==> config.mk <==
export PLATFORM = asap7
export DESIGN_NAME = led_chase_module
export DESIGN_NICKNAME = d
export VERILOG_FILES = /design/src/rtl/led_chase_module.sv
export SDC_FILE = /design/constraint.sdc
export NUM_CORES = 1
export LEC_CHECK = 0
export ABC_CLOCK_PERIOD_IN_PS = 410
export BUFFER_PORTS_ARGS = -buffer_cell BUFx4_ASAP7_75t_R
export CAP_MARGIN = 20
export CELL_PAD_IN_SITES_DETAIL_PLACEMENT = 1
export CELL_PAD_IN_SITES_GLOBAL_PLACEMENT = 1
export CORE_AREA = 3 3 8.8 9
export CORNER = WC
export CTS_CLUSTER_DIAMETER = 10
export DETAILED_ROUTE_END_ITERATION = 10
export DIE_AREA = 0 0 11.8 12
export PLACE_DENSITY = 0.81
export SLEW_MARGIN = 20
export SYNTH_ARGS = -nofsm -noshare
export SYNTH_HDL_FRONTEND = slang
export SYNTH_SLANG_ARGS = --single-unit
==> constraint.sdc <==
# times in ps, capacitances in fF
create_clock -name CLK -period 410 [get_ports CLK]
set_input_delay 61.5 -clock CLK [delete_from_list [all_inputs] [get_ports CLK]]
set_output_delay 61.5 -clock CLK [all_outputs]
set_load 3 [all_outputs]
==> src/rtl/led_chase_module.sv <==
// LED chase pattern generator: each accepted rising edge of Step_In advances
// a rotate-left, rotate-right, bounce or blink pattern across the LED bank.
module led_chase_module #(
  parameter int unsigned LED_W = 4,
  parameter int unsigned CNT_W = 8
) (
  input  logic             CLK,
  input  logic             RST,
  input  logic             Step_In,
  input  logic             En_In,
  input  logic [1:0]       Mode_Sel,
  output logic [LED_W-1:0] LED_Out,
  output logic             Wrap_Out,
  output logic [CNT_W-1:0] Step_Cnt
);

  typedef enum logic [1:0] {
    MODE_ROL    = 2'b00,
    MODE_ROR    = 2'b01,
    MODE_BOUNCE = 2'b10,
    MODE_BLINK  = 2'b11
  } mode_e;

  typedef enum logic {
    DIR_UP   = 1'b0,
    DIR_DOWN = 1'b1
  } dir_e;

  localparam logic [LED_W-1:0] LED_ONE = LED_W'(1);

  logic             step_prev_q;
  logic [LED_W-1:0] led_q, led_d;
  logic             wrap_q, wrap_d;
  logic [CNT_W-1:0] cnt_q, cnt_d;
  mode_e            mode_q, mode_d;
  dir_e             dir_q, dir_d;
  mode_e            mode_sel;
  logic             step_acc;

  assign mode_sel = mode_e'(Mode_Sel);
  assign step_acc = Step_In & ~step_prev_q & En_In;

  always_comb begin
    led_d  = led_q;
    wrap_d = 1'b0;
    cnt_d  = cnt_q;
    mode_d = mode_q;
    dir_d  = dir_q;
    if (step_acc) begin
      cnt_d = cnt_q + CNT_W'(1);
      if (mode_sel != mode_q) begin
        // A mode change restarts the pattern and never flags a wrap
        mode_d = mode_sel;
        dir_d  = DIR_UP;
        led_d  = (mode_sel == MODE_BLINK) ? '1 : LED_ONE;
      end else begin
        unique case (mode_q)
          MODE_ROL: begin
            led_d  = {led_q[LED_W-2:0], led_q[LED_W-1]};
            wrap_d = led_q[LED_W-1];
          end
          MODE_ROR: begin
            led_d  = {led_q[0], led_q[LED_W-1:1]};
            wrap_d = led_q[0];
          end
          MODE_BOUNCE: begin
            if (dir_q == DIR_UP) begin
              if (led_q[LED_W-1]) begin
                led_d  = led_q >> 1;
                dir_d  = DIR_DOWN;
                wrap_d = 1'b1;
              end else begin
                led_d = led_q << 1;
              end
            end else begin
              if (led_q[0]) begin
                led_d  = led_q << 1;
                dir_d  = DIR_UP;
                wrap_d = 1'b1;
              end else begin
                led_d = led_q >> 1;
              end
            end
          end
          MODE_BLINK: begin
            led_d  = ~led_q;
            wrap_d = ~|led_q;
          end
          default: led_d = led_q;
        endcase
      end
    end
  end

  always_ff @(posedge CLK or posedge RST) begin
    if (RST) begin
      step_prev_q <= 1'b0;
      led_q       <= LED_ONE;
      wrap_q      <= 1'b0;
      cnt_q       <= '0;
      mode_q      <= MODE_ROL;
      dir_q       <= DIR_UP;
    end else begin
      step_prev_q <= Step_In;
      led_q       <= led_d;
      wrap_q      <= wrap_d;
      cnt_q       <= cnt_d;
      mode_q      <= mode_d;
      dir_q       <= dir_d;
    end
  end

  assign LED_Out  = led_q;
  assign Wrap_Out = wrap_q;
  assign Step_Cnt = cnt_q;

endmodule

Yosys cells after proc, flatten, opt, wreduce, memory -nomap -nowiden

Cells that the tools add are included.

Register bits after elaboration: 17
Input port bits: 6
Output and inout port bits: 13
Word-level logic and storage cells: 38

$add $sub $neg: 1
Equal/unequal tests: 5
Mux-type cells: 16
Bitwise logic cells: 4
Reduce and logical (&&, ||, !) cells: 6

Operator list:

| cell                                                                   | number |
|---|---|
| 4-bit 2-to-1 mux                                                       | 5 |
| 4-bit one-hot mux with 4 select lines                                  | 1 |
| 1-bit 2-to-1 mux                                                       | 9 |
| 8-bit by 1-bit adder with 8-bit output (second input constant)         | 1 |
| 2-bit equality test (second input constant)                            | 3 |
| 4-bit NOT                                                              | 1 |
| 1-bit one-hot mux with 4 select lines                                  | 1 |
| 2-bit AND reduction                                                    | 2 |
| 4-bit OR reduction                                                     | 1 |
| 1-bit AND                                                              | 2 |
| 2-bit by 1-bit equality test with 1-bit output (second input constant) | 1 |
| 2-bit logical NOT                                                      | 1 |
| 2-bit inequality test                                                  | 1 |
| 2-bit nonzero test                                                     | 1 |
| 1-bit logical NOT                                                      | 1 |
| 1-bit NOT                                                              | 1 |

Longest topological paths before layout

Gate-level depths: netlist of the first run.

Depth after elaboration: 5
Mapped depth: 6
Depth with buffers taken out: 5

Worst setup path after synthesis of the first run

Ideal clock, no wire load.

Path kind: reg2reg
Start point: register step_prev_q
End point: register cnt_q[7] (netlist: Step_Cnt[7])
Library setup time: 38.6 ps
Arrival: 337.4 ps
Required time: 371.4 ps
Setup slack: 34.0 ps
Stages on the path, launching flop included: 6
Buffers on the path: 0
Period minus slack after synthesis: 376.0 ps
Cell sequence: DFFASRHQNx1 -> NAND3x1 -> OR4x1 -> OR3x1 -> OR3x1 -> XNOR2x1

Longest elaborated chain between the ends: 3

RTL lines:

| what                     | line | text |
|---|---|---|
| start: declaration       | 31   | `logic step_prev_q;` |
| start signal: assignment | 104  | `step_prev_q <= Step_In;` |
| 1-bit NOT                | 41   | `assign step_acc = Step_In & ~step_prev_q & En_In;` |
| 1-bit AND (2 in series)  | 41   |  |
| end signal: assignment   | 107  | `cnt_q <= cnt_d;` |
| end: declaration         | 34   | `logic [CNT_W-1:0] cnt_q, cnt_d;` |

Every way passes these cells.
A chain may end at the register's enable or synchronous reset.

Final worst setup path of the first run

Same ends and word-level chain as after synthesis.

==> reports/qor.csv, run 1 <==
stage,metric,value,unit
run_status,outcome,"complete, no violations",
routing,M4 wire length,30,µm
clock_network,clock slew at reported path FFs,53,ps
grt,GRT Total Usage,2.667,%
routing,DRC Markers,0,
sta,Slew headroom,58.33,%
yosys,Mapped Area,14.29,µm²
yosys,"Top FF cell, synth",DFFASRHQNx1,
routing,wire per inst,1.736,µm
placed_design,number of buffers added on ports,18,
routing,Iteration-0 DRC Markers,22,
clock_network,root buffer cell,BUFx2,
setup_path,Crit Path Category,reg -> reg,
floorplan,Die ar.,141.6,µm²
setup_path,Worst path slowest cell,DFFASRHQNx1,
power_and_ir_drop,Reg power frac,36.9,%
sta,Final Hold Viols,0,
finish,Non-Filler Instances,182,
clock_network,Num CTS Buffers,3,
setup_path,"slowest stage delay, CP",115,ps
sta,Slew Limit Fails,0,
floorplan,Die Span Y,12,µm
placed_design,placed cells,177,
setup_path,critical path data arrival time,425,ps
yosys,Synth cell types,26,
yosys,#FFs+latches synth,17,
clock_network,CTS Sinks,17,
power_and_ir_drop,maximum vdd drop,3.923,mV
finish,ANT cells,0,
clock_network,Skew-Pair Late Insertion Delay,67,ps
routing,DRT M2 WL,111,µm
routing,final antenna-violating net count,0,
worst_hold_path,min-delay worst type,in -> async,
yosys,asr flop ratio synth,100.0,%
grt,largest net degree at the start of global routing,13,
finish,"most common cell after layout, fill and taps aside",BUFx4,
clock_network,Clock Path Buffers,2,
routing,Via-to-Cell Ratio,5.676,
sta,final setup violating endpoints,0,
yosys,"Seq/Total Area, Yosys",45.10,%
setup_path,end point of the critical path,Step_Cnt[7],
placed_design,placed instance area,18.20,µm²
power_and_ir_drop,Internal,0.09315,mW
placed_design,HPWL after DPL,264.9,µm
routing,post-detailed-routing wire length,316,µm
clock_network,htree depth,1,
power_and_ir_drop,Clk pwr share,13.3,%
floorplan,IO Pins,19,
power_and_ir_drop,sw power,0.05976,mW
finish,area delta synth->final,30.00,%
setup_path,R2R depth,5,
setup_path,R2R Path Start,step_prev_q,
grt,first-pass GRT wire length,495,µm
sta,Worst Tran Pin Value,133.3,ps
finish,Final nets,147,
setup_path,reg2reg end,Step_Cnt[7],
grt,vias in the first global route,1047,
floorplan,Die Width,11.80,µm
setup_path,Worst Path Max Fanout,4,
sta,hold slack,25.34,ps
power_and_ir_drop,Pwr Density,8242,nW/µm²
setup_path,Worst Setup End Kind,register,
clock_network,setup repair bufs after CTS,0,
sta,RSZ-0062 raised after global routing,no,
power_and_ir_drop,leakage power,181.8,nW
floorplan,Row Count,21,
sta,setup TNS,0,ps
sta,skew final,6.595,ps
routing,1st-pass router iterations,4,
setup_path,critical path startpoint category,register,
floorplan,Starting Density,44.02,%
yosys,Syn. warnings,1,
setup_path,CP Launch Point,step_prev_q,
sta,Period minus WS final,383.7,ps
setup_path,R2R setup slack,26,ps
power_and_ir_drop,Comb power frac,49.8,%
routing,via count,1033,
setup_path,crit-path most repeated cell,OR3x1,
finish,final instance area,18.57,µm²
clock_network,TritonCTS clock tree,built,
power_and_ir_drop,final total power,0.1531,mW
yosys,Post-Synthesis Cells,99,
grt,Congestion Overflow GR,0,
yosys,Avg Inst Size Synth,0.1443,µm²
sta,part of the cycle the worst path needs,93.57,%
finish,share of layout cells above drive strength 1,35.00,%
finish,"commonest non-fill, non-tap cells in the layout","BUFx4, DFFASRHQNx1, TIEHIx1, INVx1, BUFx2",
setup_path,Required @ worst endpoint,451,ps
placed_design,Final GP Congestion,0.4833,
routing,routed wl M3,170,µm
sta,highest clock rate,2607,MHz
power_and_ir_drop,Switching Fraction,39.04,%
job,max_cap viols,0,
setup_path,"critical path, cell by cell",NAND3x1 > OR4x1 > OR3x1 > OR3x1 > XNOR2x1,
floorplan,Core Area,32.46,µm²
[cell families (layout without fill, tap and decap cells)]
logic type / after synthesis / after routing / share of synthesized area (%)
AOI/OAI and AO/OA: 26 / 26 / 21.63
xor gates and xnor gates: 7 / 7 / 7.959
buffers and inverters: 22 / 47 / 7.857
DFF: 17 / 17 / 45.10
other: 1 / 17 / 0.3061
and+or+nand+nor: 26 / 26 / 17.14
[Yosys cell counts, types with 3 or more instances]
cell type,number,area share [%]
BUFx2,4,2.0
AND4x1,4,2.9
OR3x1,6,3.7
NAND2x1,4,2.4
AO221x1,4,4.1
AND2x2,6,3.7
DFFASRHQNx1,17,45
OA21x2,4,2.9
XNOR2x2,4,4.5
OA211x2,3,2.4
INVx1,17,5.2
OAI21x1,6,4.9
AO21x1,4,2.4
[per-stage QoR]
step | worst slack (ps) | util [%]
2_1_floorplan | 34.00 | -
3_3_place_gp | 35.62 | 56.06
3_5_place_dp | 29.12 | 56.06
4_1_cts | 23.88 | 57.01
5_1_grt | 14.28 | 57.23
6_report | 26.35 | 57.23
[worst min-delay path by stage]
stage          cells past startpoint          end     from
2_1_floorplan                      0  step_prev_q  Step_In
3_3_place_gp                       1  step_prev_q  Step_In
3_5_place_dp                       1  step_prev_q  Step_In
4_1_cts                            1  step_prev_q  Step_In
5_1_grt                            2   LED_Out[1]      RST
6_report                           2   LED_Out[1]      RST
[metal layers]
layer	part of all wire [%]	GRT usage, %
M7	0	0
M3	54	5.766
M5	1.3	0.4172
M4	9.5	1.619
M2	35	5.086
M6	0	0
[final cells by class]
class / instances / area [µm²]
clock buffers: 3 / 0.2187
clock inverters: 1 / 0.08748
fillers: 249 / 13.88
inverters: 17 / 0.7436
multi-input cells: 59 / 6.678
flip-flops and latches: 17 / 6.444
well taps: 42 / 1.225
tie cells: 17 / 0.7436
repair buffers: 26 / 2.435
[power by group through the flow]
stage          clock network, mW  logic (mW)  registers, mW
2_1_floorplan                  0      0.0521         0.0560
4_1_cts                   0.0207      0.0773         0.0565
5_1_grt                   0.0224      0.0799         0.0571
3_5_place_dp                   0      0.0771         0.0575
3_3_place_gp                   0      0.0761         0.0573
6_report                  0.0203      0.0762         0.0565
[sequential cells by signal, summed over array words and instances, names as in the netlist]
| signal | flops |
|---|---|
| LED_Out | 4 |
| Step_Cnt | 8 |
| Wrap_Out | 1 |
| dir_q | 1 |
| mode_q | 2 |
| step_prev_q | 1 |
[timing repair]
item,in CTS,in global routing
hold buffers,0,1
resized for setup,0,0
hold endpoints to repair,0,1
[critical path: cells and delay by family, from the launching register on]
kind,cells,cell delay [ps]
simple gates,4,223
xor+xnor,1,21
flops,1,115
(Power assumes the default switching activity.)
==> run 2: changes to the inputs <==
--- a/config.mk
+++ b/config.mk
@@ -8,7 +8,7 @@
 export ABC_CLOCK_PERIOD_IN_PS = 410
 export BUFFER_PORTS_ARGS = -buffer_cell BUFx4_ASAP7_75t_R
 export CAP_MARGIN = 20
-export CELL_PAD_IN_SITES_DETAIL_PLACEMENT = 1
+export CELL_PAD_IN_SITES_DETAIL_PLACEMENT = 0
 export CELL_PAD_IN_SITES_GLOBAL_PLACEMENT = 1
 export CORE_AREA = 3 3 8.8 9
 export CORNER = WC
==> reports/qor.csv, run 2 (synthesis gave the netlist of run 1 again) <==
stage,metric,value,unit
setup_path,R2R depth,5,
grt,first-pass GRT wire length,467,µm
floorplan,IO Pins,19,
sta,skew final,5.704,ps
grt,vias in the first global route,990,
power_and_ir_drop,Pwr Density,8193,nW/µm²
clock_network,clock slew at reported path FFs,52,ps
sta,setup TNS,0,ps
clock_network,Skew-Pair Late Insertion Delay,68,ps
worst_hold_path,min-delay worst type,in -> async,
sta,Final Hold Viols,0,
clock_network,root buffer cell,BUFx2,
job,max_cap viols,0,
sta,Slew Limit Fails,0,
sta,Worst Tran Pin Value,124.3,ps
clock_network,CTS Sinks,17,
finish,Final Util,57.23,%
routing,via count,1042,
setup_path,reg2reg end,Step_Cnt[7],
clock_network,TritonCTS clock tree,built,
finish,max FFs per register,8,
setup_path,Worst Path Max Fanout,4,
clock_network,Num CTS Buffers,3,
routing,Iteration-0 DRC Markers,34,
floorplan,Die ar.,141.6,µm²
routing,final antenna-violating net count,0,
finish,area delta synth->final,30.00,%
grt,largest net degree at the start of global routing,13,
finish,Non-Filler Instances,182,
sta,final setup violating endpoints,0,
placed_design,number of buffers added on ports,18,
floorplan,Core Area,32.46,µm²
routing,Via-to-Cell Ratio,5.725,
routing,1st-pass router iterations,3,
sta,Slew headroom,61.16,%
floorplan,Die Span Y,12,µm
routing,post-detailed-routing wire length,289,µm
floorplan,Starting Density,44.02,%
placed_design,DP Worst Slack,29.77,ps
setup_path,critical path data arrival time,429,ps
placed_design,HPWL after DPL,236.3,µm
setup_path,R2R Path Start,step_prev_q,
sta,highest clock rate,2581,MHz
sta,RSZ-0062 raised after global routing,no,
finish,ANT cells,0,
floorplan,Die Width,11.80,µm
sta,hold slack,22.18,ps
clock_network,htree depth,1,
sta,final setup margin,22.62,ps
routing,wire per inst,1.588,µm
finish,Final nets,147,
sta,Period minus WS final,387.4,ps
setup_path,critical path startpoint category,register,
setup_path,Crit Path Category,reg -> reg,
floorplan,Row Count,21,
finish,"commonest non-fill, non-tap cells in the layout","BUFx4, DFFASRHQNx1, TIEHIx1, INVx1, BUFx2",
sta,part of the cycle the worst path needs,94.48,%
setup_path,R2R setup slack,23,ps
run_status,outcome,"complete, no violations",
setup_path,Required @ worst endpoint,451,ps
placed_design,placed cells,177,
power_and_ir_drop,maximum vdd drop,3.469,mV
grt,Congestion Overflow GR,0,
clock_network,Clock Path Buffers,2,
routing,DRC Markers,0,
finish,share of layout cells above drive strength 1,35.00,%
finish,"most common cell after layout, fill and taps aside",BUFx4,
grt,GRT Total Usage,2.536,%
setup_path,Worst Setup End Kind,register,
finish,Filler Cell Count,183,
placed_design,Final GP Congestion,0.4833,
power_and_ir_drop,leakage power,181.8,nW
run 2: worst max path at each step:
stage / startpoint / endpoint / slack (ps) / cells after the start
2_1_floorplan: step_prev_q / Step_Cnt[7] / 34 / 5
3_3_place_gp: step_prev_q / Step_Cnt[7] / 36 / 5
3_5_place_dp: step_prev_q / Step_Cnt[7] / 30 / 5
4_1_cts: step_prev_q / Step_Cnt[7] / 24 / 5
5_1_grt: step_prev_q / Step_Cnt[7] / 15 / 5
6_report: step_prev_q / Step_Cnt[7] / 23 / 5
run 2: stage by stage:
stage	power, mW	area [µm²]
6_report	0.1522	18.57
5_1_grt	0.1594	18.57
4_1_cts	0.1537	18.50
3_5_place_dp	0.1336	18.20
3_3_place_gp	0.1334	18.20
2_1_floorplan	0.1081	14.99
run 2: layout make-up:
cell class                 instances  area [µm²]  area share [%]
multi-input combinational         59       6.678           35.95
sequential                        17       6.444           34.69
timing repair buffer              26       2.435           13.11
tap                               42       1.225           6.593
inverter                          17      0.7436           4.003
tie                               17      0.7436           4.003
clock buffer                       3      0.2187           1.177
clock inverter                     1     0.08748          0.4710
run 2: worst max-delay path, stage by stage (launching register included):
cell	delay, ps
DFFASRHQNx1	115
NAND3x1	24
OR4x1	76
OR3x1	65
OR3x1	59
XNOR2x1	21
run 2: layer usage:
layer	global-route usage [%]	vias to the layer above	wire length, µm
M7	0	-	0
M1	-	402	-
M5	0.5007	0	6
M2	5.250	576	100
M4	1.590	13	32
M3	5.017	51	150
M6	0	0	0
run 2: report_power, final:
group          internal [mW]  leakage [nW]  total, mW  switching [mW]
logic                 0.0393           137     0.0755          0.0361
clock network        0.00692          4.24     0.0203          0.0134
registers             0.0469          40.4     0.0564         0.00940
run 2: what timing repair did:
action	CTS	global route
gates resized for setup	0	0
setup buffers	0	0
hold endpoints to repair	0	1
setup endpoints to repair	0	0
hold buffers	0	1
==> run 3: changes to the inputs <==
--- a/config.mk
+++ b/config.mk
@@ -16,6 +16,7 @@
 export DETAILED_ROUTE_END_ITERATION = 10
 export DIE_AREA = 0 0 11.8 12
 export PLACE_DENSITY = 0.81
+export REMOVE_ABC_BUFFERS = 1
 export SLEW_MARGIN = 20
 export SYNTH_ARGS = -nofsm -noshare
 export SYNTH_HDL_FRONTEND = slang
==> reports/qor.csv, run 3 (synthesis gave the netlist of run 1 again) <==
stage,metric,value,unit
placed_design,number of buffers added on ports,18,
setup_path,Required @ worst endpoint,458,ps
grt,GRT Total Usage,2.623,%
setup_path,crit-path most repeated cell,OR3x1,
power_and_ir_drop,final total power,0.1518,mW
placed_design,HPWL after DPL,243,µm
sta,setup TNS,0,ps
setup_path,Worst Path Max Fanout,4,
clock_network,Num CTS Buffers,3,
routing,wire per inst,1.586,µm
finish,ANT cells,0,
sta,highest clock rate,2644,MHz
setup_path,Top Family by Delay on Critical Path,simple AND/OR/NAND/NOR gates,
sta,Slew headroom,53.61,%
grt,first-pass GRT wire length,474,µm
power_and_ir_drop,maximum vdd drop,3.285,mV
sta,final setup violating endpoints,0,
floorplan,Row Count,21,
setup_path,end point of the critical path,Step_Cnt[7],
setup_path,CP Launch Point,step_prev_q,
clock_network,htree depth,1,
sta,part of the cycle the worst path needs,92.25,%
power_and_ir_drop,Pwr Density,8180,nW/µm²
routing,DRC Markers,0,
finish,area delta synth->final,29.90,%
sta,RSZ-0062 raised after global routing,no,
sta,Worst Tran Pin Value,148.4,ps
routing,final antenna-violating net count,0,
routing,M4 wire length,40,µm
clock_network,setup repair bufs after CTS,0,
clock_network,post-CTS sizing,0,
setup_path,Crit Path Category,reg -> reg,
finish,Filler Cell Count,195,
clock_network,TritonCTS clock tree,built,
finish,area of the multi-input gates,6.678,µm²
routing,via count,1044,
finish,max FFs per register,8,
clock_network,CTS Sinks,17,
setup_path,R2R setup slack,32,ps
setup_path,"critical path, cell by cell",NAND3x1 > OR4x1 > OR3x1 > OR3x1 > XNOR2x1,
finish,Final nets,146,
worst_hold_path,min-delay worst type,in -> reg,
clock_network,root buffer cell,BUFx2,
placed_design,Final GP Congestion,0.4676,
grt,largest net degree at the start of global routing,13,
grt,Congestion Overflow GR,0,
setup_path,"slowest stage delay, CP",114,ps
finish,"most common cell after layout, fill and taps aside",BUFx4,
routing,Via-to-Cell Ratio,5.768,
clock_network,"Hold-fix buffers, CTS",1,
routing,post-detailed-routing wire length,287,µm
job,max_cap viols,0,
setup_path,critical path startpoint category,register,
routing,DRT M2 WL,98,µm
setup_path,Worst path slowest cell,DFFASRHQNx1,
setup_path,R2R Path Start,step_prev_q,
placed_design,placed instance area,18.18,µm²
setup_path,critical path data arrival time,427,ps
floorplan,Starting Density,44.02,%
finish,Non-Filler Instances,181,
placed_design,placed cells,176,
sta,Period minus WS final,378.2,ps
routing,Iteration-0 DRC Markers,36,
run_status,outcome,"complete, no violations",
grt,vias in the first global route,971,
finish,FF+latch area,6.444,µm²
floorplan,Die Width,11.80,µm
power_and_ir_drop,leakage power,182.6,nW
finish,share of layout cells above drive strength 1,34.53,%
clock_network,Clock Path Buffers,2,
worst_hold_path,Hold Crit Start,Step_In,
sta,Final Hold Viols,0,
clock_network,Skew-Pair Late Insertion Delay,69,ps
finish,"commonest non-fill, non-tap cells in the layout","BUFx4, DFFASRHQNx1, TIEHIx1, INVx1, BUFx2",
sta,skew final,6.580,ps
routing,1st-pass router iterations,2,
sta,Slew Limit Fails,0,
setup_path,cell depth of the worst setup path,5,
setup_path,reg2reg end,Step_Cnt[7],
floorplan,Core Area,32.46,µm²
setup_path,WP buf/inv,0,
floorplan,Die ar.,141.6,µm²
finish,final instance area,18.56,µm²
setup_path,R2R depth,5,
floorplan,IO Pins,19,
floorplan,Die Span Y,12,µm
clock_network,clock slew at reported path FFs,53,ps
routing,routed wl M3,137,µm
setup_path,Worst Setup End Kind,register,
==> run 3: cell count changes in the layout (fill, tap and decap cells not counted), sizes merged <==
cell	before	now
BUF	29	28
==> run 3: report_power, final <==
part           internal (mW)  switching (mW)
combinational         0.0387          0.0360
clock                0.00692          0.0135
sequential            0.0469         0.00964
total                 0.0925          0.0591
==> run 3: routing by layer <==
layer / part of all wire (%) / track usage [%]
M5: 3.8 / 0.9179
M2: 34 / 5.495
M4: 14 / 1.704
M6: 0 / 0
M3: 48 / 4.788
M7: 0 / 0
==> run 3: layout make-up <==
class                           count  share of cell area, %
Timing Repair Buffer               25                  13.04
Tap cell                           42                  6.599
Sequential cell                    17                  34.72
Multi-Input combinational cell     59                  35.98
Clock inverter                      1                 0.4713
Inverter                           17                  4.006
Clock buffer                        3                  1.178
Tie cell                           17                  4.006
==> run 3: through the flow <==
step	setup slack [ps]	util [%]	hold WS, ps
2_1_floorplan	-4.382	-	42.64
3_3_place_gp	36.15	56.02	85.33
3_5_place_dp	31.82	56.02	85.94
4_1_cts	30.70	57.19	24.85
5_1_grt	19.26	57.19	19.01
6_report	31.79	57.19	26.46
==> run 3: worst min-delay path by stage <==
stage | end | slack, ps | cells after the start
after floorplan | step_prev_q | 43 | 0
final | step_prev_q | 26 | 2
after detailed placement | step_prev_q | 86 | 1
after global placement | step_prev_q | 85 | 1
after global routing | step_prev_q | 19 | 2
after CTS | step_prev_q | 25 | 2
